==> src/rtl/telemetry_tx.sv <==
// telemetry_tx
//   Periodically snapshots battery voltage, motor current and pedal torque,
//   frames them into an 8-byte packet (AA 55 then three 12-bit values split
//   into high nibble / low byte) and sends it as back-to-back 8N1 UART frames.
//
// Ports
//   clk        : system clock, rising edge
//   rst_n      : asynchronous active-low reset
//   batt       : conditioned battery voltage (12 bit)
//   avg_curr   : averaged motor current (12 bit)
//   avg_torque : averaged pedal torque (12 bit)
//   TX         : UART serial output, idles high (registered)
//   busy       : high while a packet is on the line (registered)
//   pkt_done   : one-cycle pulse after the last stop bit of a packet
module telemetry_tx #(
  parameter int BAUD_DIV   = 2604,
  parameter int PKT_PERIOD = 1048576
) (
  input  logic        clk,
  input  logic        rst_n,
  input  logic [11:0] batt,
  input  logic [11:0] avg_curr,
  input  logic [11:0] avg_torque,
  output logic        TX,
  output logic        busy,
  output logic        pkt_done
);

  localparam int PW = (PKT_PERIOD > 1) ? $clog2(PKT_PERIOD) : 1;
  localparam int BW = $clog2(BAUD_DIV);
  localparam logic [PW-1:0] PER_LAST  = PW'(PKT_PERIOD - 1);
  localparam logic [BW-1:0] BAUD_LAST = BW'(BAUD_DIV - 1);

  localparam logic [0:0] IDLE = 1'b0;
  localparam logic [0:0] XMIT = 1'b1;

  logic [PW-1:0] per_cnt_q,  per_cnt_d;
  logic [0:0]    state_q,    state_d;
  logic [11:0]   batt_q,     batt_d;
  logic [11:0]   curr_q,     curr_d;
  logic [11:0]   torque_q,   torque_d;
  logic [2:0]    byte_idx_q, byte_idx_d;
  logic [BW-1:0] baud_cnt_q, baud_cnt_d;
  logic [3:0]    bit_cnt_q,  bit_cnt_d;
  logic [9:0]    shift_q,    shift_d;
  logic          tx_q,       tx_d;
  logic          busy_q,     busy_d;
  logic          pkt_done_q, pkt_done_d;
  logic          tick;

  function automatic logic [7:0] pkt_byte(input logic [2:0]  idx,
                                          input logic [11:0] b,
                                          input logic [11:0] c,
                                          input logic [11:0] t);
    logic [7:0] r;
    case (idx)
      3'd0:    r = 8'hAA;
      3'd1:    r = 8'h55;
      3'd2:    r = {4'h0, b[11:8]};
      3'd3:    r = b[7:0];
      3'd4:    r = {4'h0, c[11:8]};
      3'd5:    r = c[7:0];
      3'd6:    r = {4'h0, t[11:8]};
      default: r = t[7:0];
    endcase
    return r;
  endfunction

  // 8N1 frame, shifted out from bit 0: start(0), data LSB first, stop(1).
  function automatic logic [9:0] frame(input logic [7:0] d);
    return {1'b1, d, 1'b0};
  endfunction

  always_comb begin
    tick       = (per_cnt_q == PER_LAST);
    per_cnt_d  = tick ? '0 : per_cnt_q + PW'(1);
    state_d    = state_q;
    batt_d     = batt_q;
    curr_d     = curr_q;
    torque_d   = torque_q;
    byte_idx_d = byte_idx_q;
    baud_cnt_d = baud_cnt_q;
    bit_cnt_d  = bit_cnt_q;
    shift_d    = shift_q;
    tx_d       = tx_q;
    busy_d     = busy_q;
    pkt_done_d = 1'b0;

    case (state_q)
      IDLE: begin
        tx_d   = 1'b1;
        busy_d = 1'b0;
        if (tick) begin
          // Snapshot and first start bit land on the same edge, so byte 0
          // goes out without an idle bit in front of it.
          state_d    = XMIT;
          busy_d     = 1'b1;
          batt_d     = batt;
          curr_d     = avg_curr;
          torque_d   = avg_torque;
          byte_idx_d = '0;
          baud_cnt_d = '0;
          bit_cnt_d  = '0;
          shift_d    = frame(pkt_byte(3'd0, batt, avg_curr, avg_torque));
          tx_d       = 1'b0;
        end
      end
      default: begin
        // Ticks are ignored here: the period counter keeps running.
        if (baud_cnt_q == BAUD_LAST) begin
          baud_cnt_d = '0;
          if (bit_cnt_q == 4'd9) begin
            bit_cnt_d = '0;
            if (byte_idx_q == 3'd7) begin
              state_d    = IDLE;
              busy_d     = 1'b0;
              tx_d       = 1'b1;
              pkt_done_d = 1'b1;
              byte_idx_d = '0;
            end else begin
              // Next start bit follows the stop bit directly.
              byte_idx_d = byte_idx_q + 3'd1;
              shift_d    = frame(pkt_byte(byte_idx_q + 3'd1, batt_q, curr_q, torque_q));
              tx_d       = 1'b0;
            end
          end else begin
            bit_cnt_d = bit_cnt_q + 4'd1;
            shift_d   = {1'b1, shift_q[9:1]};
            tx_d      = shift_q[1];
          end
        end else begin
          baud_cnt_d = baud_cnt_q + BW'(1);
        end
      end
    endcase
  end

  always_ff @(posedge clk or negedge rst_n) begin
    if (!rst_n) begin
      per_cnt_q  <= '0;
      state_q    <= IDLE;
      batt_q     <= '0;
      curr_q     <= '0;
      torque_q   <= '0;
      byte_idx_q <= '0;
      baud_cnt_q <= '0;
      bit_cnt_q  <= '0;
      shift_q    <= '1;
      tx_q       <= 1'b1;
      busy_q     <= 1'b0;
      pkt_done_q <= 1'b0;
    end else begin
      per_cnt_q  <= per_cnt_d;
      state_q    <= state_d;
      batt_q     <= batt_d;
      curr_q     <= curr_d;
      torque_q   <= torque_d;
      byte_idx_q <= byte_idx_d;
      baud_cnt_q <= baud_cnt_d;
      bit_cnt_q  <= bit_cnt_d;
      shift_q    <= shift_d;
      tx_q       <= tx_d;
      busy_q     <= busy_d;
      pkt_done_q <= pkt_done_d;
    end
  end

  assign TX       = tx_q;
  assign busy     = busy_q;
  assign pkt_done = pkt_done_q;

endmodule
==> config.mk <==
export PLATFORM = ihp-sg13g2
export DESIGN_NAME = telemetry_tx
export DESIGN_NICKNAME = d
export VERILOG_FILES = /design/src/rtl/telemetry_tx.sv
export SDC_FILE = /design/constraint.sdc
export NUM_CORES = 1
export LEC_CHECK = 0
export BUFFER_PORTS_ARGS = -buffer_cell sg13g2_buf_4
export CORE_ASPECT_RATIO = 1.1
export CORE_MARGIN = 20
export CORE_UTILIZATION = 59
export DETAILED_ROUTE_END_ITERATION = 10
export GPL_TIMING_DRIVEN = 0
export PLACE_DENSITY = 0.82
export SYNTH_ARGS = -nofsm -noshare
export SYNTH_HDL_FRONTEND = slang
export SYNTH_SLANG_ARGS = --single-unit
==> constraint.sdc <==
create_clock -name clk -period 1.6 [get_ports clk]
set_input_delay 0.32 -clock clk [delete_from_list [all_inputs] [get_ports clk]]
set_output_delay 0.32 -clock clk [all_outputs]
set_load 0.03 [all_outputs]
# After elaboration in Yosys (flattened, before gate mapping)
# Index checks and enable logic that the tools add are counted.
[totals] ff_bits=89 latchBits=0 ramBits=0 rom_bits=0 inputBits=38 output_inout_bits=3 word_cells=74 n_memories=0
[classes] n_addsub=4 n_mul=0 n_div=0 order_cmp=0 n_eq_ne=14 n_shift=0 mux=36 bitwise_logic=1 n_reduce_logical=7
[ops] operator="8-bit one-hot mux with 7 select lines" n=1
[ops] operator="10-bit 2-to-1 mux" n=5
[ops] operator="12-bit 2-to-1 mux" n=3
[ops] operator="20-bit by 1-bit adder with 20-bit output, second input constant" n=1
[ops] operator="20-bit equality test, second input constant" n=1
[ops] operator="20-bit 2-to-1 mux" n=1
[ops] operator="1-bit 2-to-1 mux" n=17
[ops] operator="4-bit 2-to-1 mux" n=4
[ops] operator="3-bit 2-to-1 mux" n=5
[ops] operator="12-bit by 1-bit adder with 12-bit output, second input constant" n=1
[ops] operator="12-bit equality test, second input constant" n=1
[ops] operator="3-bit equality test, second input constant" n=4
[ops] operator="3-bit AND reduction" n=3
[ops] operator="3-bit by 2-bit equality test with 1-bit output, second input constant" n=2
[ops] operator="2-bit by 1-bit != test with 1-bit output, second input constant" n=3
[ops] operator="4-bit by 1-bit adder with 4-bit output, second input constant" n=1
[ops] operator="4-bit equality test, second input constant" n=1
[ops] operator="2-bit AND reduction" n=2
[ops] operator="3-bit by 1-bit adder with 3-bit output, second input constant" n=1
[ops] operator="3-bit by 1-bit equality test with 1-bit output, second input constant" n=1
[ops] operator="3-bit logical NOT" n=1
[ops] operator="3-bit != test, second input constant" n=1
[ops] operator="2-bit nonzero test" n=1
[ops] operator="1-bit NOT" n=1

# Depth between registers and ports, before layout
# Gate-level depths: netlist of the first run.
[logic_depth] ltp_word=7 ltp_mapped=9 mapped_depth_nobuf=5

# Worst setup path after synthesis of the first run
# Ideal clock, no wire load.
[synth_path] kind="register to register" start="register per_cnt_q[0]" end="register curr_q[5]" setup_ns=0.122 arrival_time_ns=1.159 required_time_ns=1.478 slack_ns=0.319 stages_incl_launch_ff=9 path_buffers=4 period_less_slack_ns=1.281 path_cell_list="dfrbpq_1 > buf_8 > and4_2 > nand4_1 > buf_4 > nor4_2 > buf_8 > buf_8 > mux2_1"
[synth_between] elab_chain_cells=2
[synth_lines] item="start, declared" line="37" text="logic [PW-1:0] per_cnt_q, per_cnt_d;"
[synth_lines] item="start signal, assigned" line="153" text="per_cnt_q <= per_cnt_d;"
[synth_lines] item="20-bit equality test" line="75" text="tick = (per_cnt_q == PER_LAST);"
[synth_lines] item="2-bit AND reduction (no line)"
[synth_lines] item="end signal, assigned" line="156" text="curr_q <= curr_d;"
[synth_lines] item="end, declared" line="40" text="logic [11:0] curr_q, curr_d;"
# Every way passes these cells.
# A chain may end at the register's enable or synchronous reset.

# Final worst setup path of the first run
[layout_path] start="register per_cnt_q[0]" end="register batt_q[10]"
[layout_between] elab_chain_cells=2
[layout_lines] item="20-bit equality test" line="75"
[layout_lines] item="2-bit AND reduction (no line)"
[layout_lines] item="end signal, assigned" line="155" text="batt_q <= batt_d;"
[layout_lines] item="end, declared" line="39" text="logic [11:0] batt_q, batt_d;"
# Every way passes these cells.

==> flow_summary_export.csv, run 1 <==
group,metric,value,unit
routing,drtAntennaViolNets,0,
synthesis,synth_cell_types,36,
setup_path,worstSetupPathType,"reg2reg",
placement,port_buffers,40,
synthesis,ys_warn_count,1,
floorplan,nWellTaps,0,
power,power_leakage,0.2946,uW
floorplan,die_w,150.7,um
global_route,grt_overflow_total,0,
sta,setup_tns,0,ps
cells_and_area,nets,542,
cells_and_area,diodes,0,
cts,cts_hold_buf,0,
power,p_int,3734,uW
routing,wl_per_cell,28.53,um
routing,dr_total_vias,3368,
sta,period_needed,1527,ps
cts,cts-resized-gates,3,
synthesis,synth.top_cell.area_share,53.58,%
synthesis,syn_area_per_cell,19.21,um2
setup_path,reg2reg_slack,70,ps
synthesis,ys_seq_elements,87,
cts,cts_buffer_depth,2,
power,p_clk_share,30.7,%
global_route,grt_usage,8.636,%
sta,timing.hold.ws,145.4,ps
floorplan,die_area,24380,um2
routing,drtIter0Drc,215,
floorplan,num_rows,31,
cts,ctsHtreeMaxLevel,4,
status,status,"finished with violations",
status,violations,"max-fanout violations",
sta,slew_violations,0,
power,power.total,4331,uW
setup_path,critical_path.slowest_cell,"and4_2",
cts,path_clk_slew,30,ps
floorplan,num_io_pins,41,
sta,rsz0062_at_grt,"false",
cells_and_area,layout_common_cells,"dfrbpq_1, buf_4, buf_1, mux2_1, nand3_1",
cts,numClockSinks,87,
sta,worst_slew_pin_slew,261.6,ps
sta,fin_crit_sh,95.44,%
sta,fin_skew,4.135,ps
cells_and_area,seq_area,4262,um2
cells_and_area,final_common_cell,"dfrbpq_1",
sta,setup_violations,0,
synthesis,seq_area_frac_synth,53.58,%
power,pwr-share-seq,67.3,%
synthesis,yosys.area.top_type,"dfrbpq_1",
power,netSwitchingPower,597.5,uW
cts,cts_root_buffer,"buf_4",
routing,drt_wl_total,14.58,mm
setup_path,cp_slowest_stage_delay,200,ps
synthesis,syn-num-nets,452,
sta,hold_viol_final,0,
power,power_density,469.4,nW/um2
setup_path,worstPathRequired,1820,ps
min_path,hold_path_class,"in2reg",
run,drv_cap,0,
synthesis,netlist_instances,414,
cells_and_area,nFillCells,566,
routing,drc,0,
setup_path,path_cells,"buf_8 -> and4_2 -> nand4_1 -> buf_4 -> nor4_2 -> buf_8 -> buf_8 -> buf_2 -> mux2_1",
placement,dpl.hpwl,11.03,mm
setup_path,cp_top_family,"buffers and inverters",
setup_path,cpMostUsedCell,"buf_8",
sta,max-slew-margin-rel,89.57,%
sta,fmax,0.6549,GHz
routing,viasPerCell,6.591,
setup_path,cp-start-kind,"flop",
placement,dpl_cell_area,8760,um2
cts,cts_made_buffers,17,
cts,cts_tree,"done",
cells_and_area,syn2layout_area_growth,16.01,%
cells_and_area,multiInputGateArea,3150,um2
routing,first_pass_iters,4,
cells_and_area,final_cell_area,9228,um2
cells_and_area,final_util,71.33,%
cts,clk-insertion-delay-late,330,ps
power,netSwitchingFraction,13.79,%
cts,cts_setup_buffers,0,
setup_path,cp.arrival,1740,ps
sta,drv_fanout,1,
setup_path,path_buf_inv,5,
global_route,grt_first_pass_wirelength,23.53,mm
power,vdd_drop_max,14.05,mV
global_route,grt_max_degree,17,
floorplan,dieHeight,161.8,um
synthesis,netlist_area,7954,um2
floorplan,start_util,61.49,%
global_route,grt_antenna_before_repair,0,
global_route,grt_pass1_vias,3496,
power,power_frac_comb,2.0,%
placement,place.gp.congestion,0.5081,
setup_path,critPathCaptureType,"flop",
floorplan,core,12940,um2
cells_and_area,drive_gt1_share,17.22,%
synthesis,synthTopCellsByArea,"dfrbpq_1, mux2_1, xnor2_1",
setup_path,worstPathMaxFanout,8,
## routing by layer
layer | GRT usage, % | wire length [um] | vias to the layer above
Metal5 | 0 | 0 | -
Metal3 | 13.06 | 6145 | 116
Metal4 | 0.1305 | 648 | 0
Metal2 | 22.30 | 7788 | 1548
Metal1 | - | - | 1704
## area by class of cell
cell class	count	area share, %
flip-flops and latches	87	46.19
multi-input cells	273	34.13
repair buffers	71	9.025
plain buffers	35	4.758
clock buffers	17	4.247
inverters	19	1.121
clock inverters	9	0.5309
## final timing paths
check                                   start            end  cells past startpoint
worst max-delay path             per_cnt_q[0]     batt_q[10]                      9
max in group asynchronous               rst_n  baud_cnt_q[4]                      4
worst min register to register  per_cnt_q[16]  per_cnt_q[16]                      1
worst min-delay path              avg_curr[0]      curr_q[0]                      3
min in group asynchronous               rst_n  per_cnt_q[19]                      3
worst max register to register   per_cnt_q[0]     batt_q[10]                      9
## cell usage after synthesis
| cell | number |
|---|---|
| a21oi_2 | 1 |
| and2_2 | 1 |
| o21ai_1 | 24 |
| mux4_1 | 1 |
| buf_8 | 9 |
| and3_1 | 1 |
| nor2_1 | 16 |
| nand4_1 | 15 |
| nor3_1 | 8 |
| dfrbpq_1 | 87 |
| mux2_1 | 42 |
| nor4_1 | 4 |
| or3_1 | 2 |
| nand3_1 | 29 |
| inv_1 | 19 |
| or4_1 | 2 |
| and4_1 | 2 |
| or2_1 | 1 |
| and2_1 | 8 |
| nand2b_1 | 9 |
| a221oi_1 | 3 |
| nor2b_1 | 8 |
| buf_4 | 4 |
| xor2_1 | 7 |
| nand2_2 | 1 |
| buf_1 | 17 |
| nand2_1 | 25 |
| and4_2 | 1 |
| xnor2_1 | 20 |
| nor3_2 | 1 |
| a21o_1 | 5 |
| buf_2 | 5 |
| nor4_2 | 2 |
| nand3b_1 | 5 |
| a21oi_1 | 17 |
| a22oi_1 | 12 |
## worst reg2reg max path, delay by kind of cell, from the launching register on
family,cells,stage delay [ps]
buf+inv,5,560
mux,1,180
simple gates,3,480
flops,1,190
## metrics by stage
stage                     worst slack [ps]  instances
after floorplan                      319.3        414
after global placement               228.2        454
after detailed placement            -40.96        485
after CTS                           0.5423        511
after global routing                 12.60        511
final                                72.96        511
## cells by family (layout without fill, tap and decap cells)
group / after synthesis / in the layout / share of synthesized area (%)
buffers and inverters: 54 / 151 / 6.821
AO/OA/AOI/OAI: 62 / 62 / 7.841
flip-flops: 87 / 87 / 53.58
AND/OR/NAND/NOR: 141 / 141 / 16.77
XOR/XNOR: 27 / 27 / 4.927
multiplexers: 43 / 43 / 10.06
## power by group through the flow
stage	combinational, uW	clock [uW]	sequential [uW]
2_1_floorplan	0.0485	0	2950
3_3_place_gp	74.9	0	2950
3_5_place_dp	86.0	0	2950
4_1_cts	86.5	1350	2920
5_1_grt	91.5	1430	2910
6_report	85.6	1330	2920
## sequential cells by signal, summed over array words and instances, names as in the netlist, 3 cells and up
| name | count |
|---|---|
| baud_cnt_q | 12 |
| bit_cnt_q | 4 |
| batt_q | 12 |
| byte_idx_q | 3 |
| shift_q | 8 |
| torque_q | 12 |
| per_cnt_q | 20 |
| curr_q | 12 |
Power figures use the tool's default switching activity.
==> run 2: changes to the inputs <==
--- a/config.mk
+++ b/config.mk
@@ -6,12 +6,12 @@
 export NUM_CORES = 1
 export LEC_CHECK = 0
 export BUFFER_PORTS_ARGS = -buffer_cell sg13g2_buf_4
-export CORE_ASPECT_RATIO = 1.1
 export CORE_MARGIN = 20
 export CORE_UTILIZATION = 59
 export DETAILED_ROUTE_END_ITERATION = 10
 export GPL_TIMING_DRIVEN = 0
 export PLACE_DENSITY = 0.82
+export RECOVER_POWER = 50
 export SYNTH_ARGS = -nofsm -noshare
 export SYNTH_HDL_FRONTEND = slang
 export SYNTH_SLANG_ARGS = --single-unit
==> run 2 against run 1 <==
  * The flow still finishes with violations (max-fanout violations)
  * Setup slack gained 29 ps
  * Sequential power is essentially flat
  * Utilization shrank 0.88 points
  * Maximum frequency grew 1.9%
  * Hold slack gained 2.0 ps
  * Critical path depth is the same
  * Global-route usage shrank 0.72 points
  * Die area is essentially flat
  * Combinational power shrank 0.6%
  * First-iteration DRC count grew 21%
  * Count of clock-buffer cells in the layout is the same
  * Clock skew grew 0.76 ps
  * Critical endpoint is now shift_q[8]
  * Highest routed layer is now Metal5
==> flow_summary_export.csv, run 2 (synthesis results as in run 1) <==
group,metric,value,unit
sta,hold_viol_final,0,
floorplan,die_area,24370,um2
placement,port_buffers,40,
routing,wl_per_cell,26.78,um
cells_and_area,syn2layout_area_growth,16.20,%
cells_and_area,final_common_cell,"dfrbpq_1",
routing,drtAntennaViolNets,0,
power,power_density,467.4,nW/um2
placement,dpl.hpwl,10.66,mm
floorplan,num_rows,30,
cells_and_area,drive_gt1_share,16.96,%
cts,ctsHtreeMaxLevel,4,
sta,period_needed,1498,ps
sta,setup_tns,0,ps
sta,slew_violations,0,
global_route,grt_max_degree,17,
cts,path_clk_slew,30,ps
sta,drv_fanout,1,
setup_path,critPathCaptureType,"flop",
floorplan,start_util,60.64,%
cells_and_area,nets,544,
setup_path,worstPathMaxFanout,8,
cts,cts_buffer_depth,2,
floorplan,die_w,156.1,um
cells_and_area,largest_reg_flops,20,
sta,setup_violations,0,
routing,drtIter0Drc,261,
floorplan,nWellTaps,0,
cts,cts_made_buffers,17,
cells_and_area,final_util,70.46,%
min_path,hold_path_class,"in2reg",
routing,drc,0,
cts,clk-insertion-delay-late,330,ps
sta,max-slew-margin-rel,89.38,%
cells_and_area,layout_common_cells,"dfrbpq_1, buf_4, buf_1, mux2_1, nand3_1",
cells_and_area,diodes,0,
sta,fin_skew,4.897,ps
status,status,"finished with violations",
status,violations,"max-fanout violations",
global_route,grt_usage,7.917,%
setup_path,cp.arrival,1710,ps
power,power_leakage,0.3066,uW
setup_path,worstPathRequired,1810,ps
setup_path,worstSetupPathType,"reg2reg",
floorplan,num_io_pins,41,
sta,rsz0062_at_grt,"false",
power,vdd_drop_max,5.173,mV
cts,cts_tree,"done",
routing,first_pass_iters,4,
routing,drt_wl_total,13.74,mm
routing,viasPerCell,6.435,
routing,dr_total_vias,3301,
placement,place.gp.congestion,0.5005,
global_route,grt_antenna_before_repair,0,
floorplan,core,13120,um2
cells_and_area,largest-register,"per_cnt_q",
setup_path,cp-start-kind,"flop",
cts,cts_root_buffer,"buf_4",
sta,fin_crit_sh,93.64,%
global_route,grt_pass1_vias,3327,
floorplan,dieHeight,156.1,um
sta,worst_slew_pin_slew,266.3,ps
global_route,grt_first_pass_wirelength,21.46,mm
cts,cts_hold_buf,0,
run,drv_cap,0,
cells_and_area,nFillCells,578,
cts,numClockSinks,87,
sta,fmax,0.6675,GHz
global_route,grt_overflow_total,0,
==> run 2: changes by cell type in the layout (fill, tap and decap cells not counted), sizes merged <==
cell,previous run,this run
buf,123,124
dlygate4sd2,0,1
==> run 2: area by class of cell <==
cell class	instances	area, um2	share of cell area [%]
plain buffers	35	439.1	4.751
flip-flops and latches	87	4262	46.11
multi-input cells	273	3150	34.08
inverters	19	103.4	1.119
repair buffers	73	847.3	9.168
clock buffers	17	391.9	4.240
clock inverters	9	48.99	0.5300
==> run 2: worst max-delay path, cell delays in order (launching register included) <==
cell and delay [ps]:
dfrbpq_1 190, buf_8 80, and4_2 190, nand4_1 120, buf_4 120, or4_1 200
buf_4 90, buf_2 120, and2_2 130, mux2_1 140
==> run 2: through the flow <==
stage               area, um2  setup slack (ps)  power, uW  hold slack [ps]  instances
global route             9243             19.85       4429            126.7        513
finish                   9243             101.8       4320            147.4        513
CTS                      9215             21.46       4339            130.4        512
floorplan                7954             319.3       2950            260.4        414
detailed placement       8767            -60.56       3034            276.6        486
global placement         8535             237.5       3023            269.4        454
==> run 2: worst paths after layout <==
| path | endpoint | slack (ps) | cells past startpoint | from |
|---|---|---|---|---|
| worst max-delay path | shift_q[8] | 100 | 9 | per_cnt_q[0] |
| worst min-delay path | curr_q[4] | 150 | 3 | avg_curr[4] |
| worst min register to register | per_cnt_q[11] | 290 | 1 | per_cnt_q[11] |
| max in group asynchronous | curr_q[4] | 530 | 5 | rst_n |
| min in group asynchronous | torque_q[9] | 570 | 3 | rst_n |
| worst max register to register | shift_q[8] | 100 | 9 | per_cnt_q[0] |
==> run 2: routing by layer <==
metal   up-vias  track usage [%]  wire (um)
Metal2     1494            19.75       7034
Metal3      101            12.69       6066
Metal1     1704                -          -
Metal5        -                0         28
Metal4        2          0.05714        610
==> run 2: what timing repair did <==
item	in CTS	in global routing
resized for setup	4	5
setup buffers	0	1
endpoints found under the setup margin	25	28
pin swaps	0	1
==> run 2: report_power, final <==
| part | internal, uW | switching (uW) |
|---|---|---|
| registers | 2920 | 0 |
| clock network | 770 | 549 |
| logic | 47.4 | 37.6 |
==> run 3: changes to the inputs <==
==> constraint.sdc (replaced) <==
create_clock -name clk -period 1.7 [get_ports clk]
set_input_delay 0.34 -clock clk [delete_from_list [all_inputs] [get_ports clk]]
set_output_delay 0.34 -clock clk [all_outputs]
set_load 0.03 [all_outputs]
==> run 3 against run 2 <==
  * Wire length is 0.10% lower
  * Hold slack better by 17 ps
  * Critical endpoint is now batt_q[10]
  * Global-route usage did not move
  * Critical path depth is the same
  * Combinational power fell by 5.6%
  * The run still ends with max-fanout violations unresolved
  * Count of clock-buffer cells in the layout is the same
  * Clock power is 6% lower
  * Maximum frequency is 6.3% lower
  * Via count down 1.2%
  * Critical path type unchanged
==> flow_summary_export.csv, run 3 (synthesis results as in run 1) <==
group,metric,value,unit
cts,numClockSinks,87,
floorplan,nWellTaps,0,
sta,setup_violations,0,
routing,drtIter0Drc,235,
setup_path,cp.arrival,1820,ps
power,power_density,441.7,nW/um2
cells_and_area,diodes,0,
cts,cts_made_buffers,17,
setup_path,startpoint,"per_cnt_q[0]",
cells_and_area,layout_common_cells,"dfrbpq_1, buf_1, buf_4, mux2_1, nand3_1",
placement,dpl_cell_area,8767,um2
cts,cts_tree,"done",
cts,cts_root_buffer,"buf_4",
sta,worst_slew_pin_slew,279.5,ps
sta,fin_crit_sh,94.07,%
global_route,grt_usage,7.917,%
floorplan,core,13120,um2
routing,drc,0,
cells_and_area,nets,543,
setup_path,rr_startpoint,"per_cnt_q[0]",
cells_and_area,syn2layout_area_growth,15.83,%
cts,cts_setup_buffers,0,
cells_and_area,final_common_cell,"dfrbpq_1",
sta,fin_skew,5.365,ps
floorplan,die_area,24370,um2
setup_path,cp_slowest_stage_delay,200,ps
cts,ctsHtreeMaxLevel,4,
status,status,"finished with violations",
setup_path,worstSetupPathType,"reg2reg",
floorplan,num_io_pins,41,
cts,clk-insertion-delay-late,330,ps
floorplan,dieHeight,156.1,um
cells_and_area,final_cell_area,9214,um2
cells_and_area,drive_gt1_share,16.41,%
sta,timing.hold.ws,164.5,ps
sta,setup_tns,0,ps
power,power_leakage,0.3069,uW
cts,cts_buffer_depth,2,
setup_path,worstPathRequired,1920,ps
setup_path,critPathCaptureType,"flop",
global_route,grt_first_pass_wirelength,21.46,mm
power,vdd_drop_max,4.870,mV
global_route,grt_pass1_vias,3327,
floorplan,num_rows,30,
placement,preCtsSetupSlack,39.44,ps
placement,port_buffers,40,
sta,drv_fanout,1,
global_route,grt_antenna_before_repair,0,
global_route,grt_max_degree,17,
min_path,hold_path_class,"in2reg",
sta,setup_ws,100.9,ps
min_path,min_from,"avg_curr[4]",
sta,period_needed,1599,ps
cts,path_clk_slew,30,ps
setup_path,cpMostUsedCell,"buf_8",
floorplan,die_w,156.1,um
sta,hold_viol_final,0,
sta,fmax,0.6253,GHz
floorplan,start_util,60.64,%
placement,place.gp.congestion,0.5005,
sta,rsz0062_at_grt,"false",
run,drv_cap,0,
routing,drt_wl_total,13.73,mm
routing,first_pass_iters,4,
status,violations,"max-fanout violations",
setup_path,path_cells,"buf_8 -> and4_2 -> nand4_1 -> buf_4 -> nor4_2 -> buf_8 -> buf_8 -> buf_1 -> mux2_1",
setup_path,critical_path.slowest_cell,"mux2_1",
global_route,grt_overflow_total,0,
setup_path,worstPathMaxFanout,8,
cells_and_area,final_util,70.24,%
routing,viasPerCell,6.371,
sta,slew_violations,0,
routing,wl_per_cell,26.81,um
placement,dpl.hpwl,10.66,mm
routing,dr_total_vias,3262,
routing,drtAntennaViolNets,0,
cells_and_area,largest_reg_flops,20,
setup_path,cp-start-kind,"flop",
sta,max-slew-margin-rel,88.85,%
cells_and_area,largest-register,"per_cnt_q",
run 3: changes by cell type in the layout (fill, tap and decap cells not counted):
cell	change
buf_4	-3
buf_1	+2
run 3: critical path, delay by kind of cell, from the launching register on:
family	cells	cell delay (ps)
muxes	1	200
DFF	1	190
and+or+nand+nor	3	470
buffers and inverters	5	610
run 3: through the flow:
step           std cells  power [uW]
2_1_floorplan        414        2776
3_3_place_gp         454        2845
3_5_place_dp         486        2855
4_1_cts              512        4084
5_1_grt              512        4168
6_report             512        4069
run 3: worst paths after layout:
kind,end,slack [ps],cells after the start
min in group asynchronous,torque_q[9],590,3
worst min register to register,per_cnt_q[16],280,1
worst max register to register,batt_q[10],100,9
worst min-delay path,curr_q[4],160,3
max in group asynchronous,curr_q[4],620,5
worst max-delay path,batt_q[10],100,9
run 3: layout make-up:
| cell class | instances | area, um2 |
|---|---|---|
| multi-input cells | 273 | 3150 |
| clock buffers | 17 | 391.9 |
| plain buffers | 35 | 439.1 |
| repair buffers | 72 | 818.3 |
| flip-flops and latches | 87 | 4262 |
| inverters | 19 | 103.4 |
| fillers | 583 | 3905 |
| clock inverters | 9 | 48.99 |
run 3: per-layer routing:
metal / up-vias / track usage, % / wire length (um)
Metal1: 1708 / - / -
Metal2: 1471 / 19.75 / 7205
Metal3: 83 / 12.69 / 6120
Metal4: 0 / 0.05714 / 401
Metal5: - / 0 / 0
run 3: power breakdown:
group	total (uW)	switching, uW	internal [uW]
clock network	1240	519	725
registers	2740	0	2740
logic	80.3	35.6	44.6
total	4070	555	3510
run 3: timing repair:
item                       in CTS  in global routing
setup endpoints to repair       0                 24
hold buffers                    0                  0
gates resized for setup         0                  3
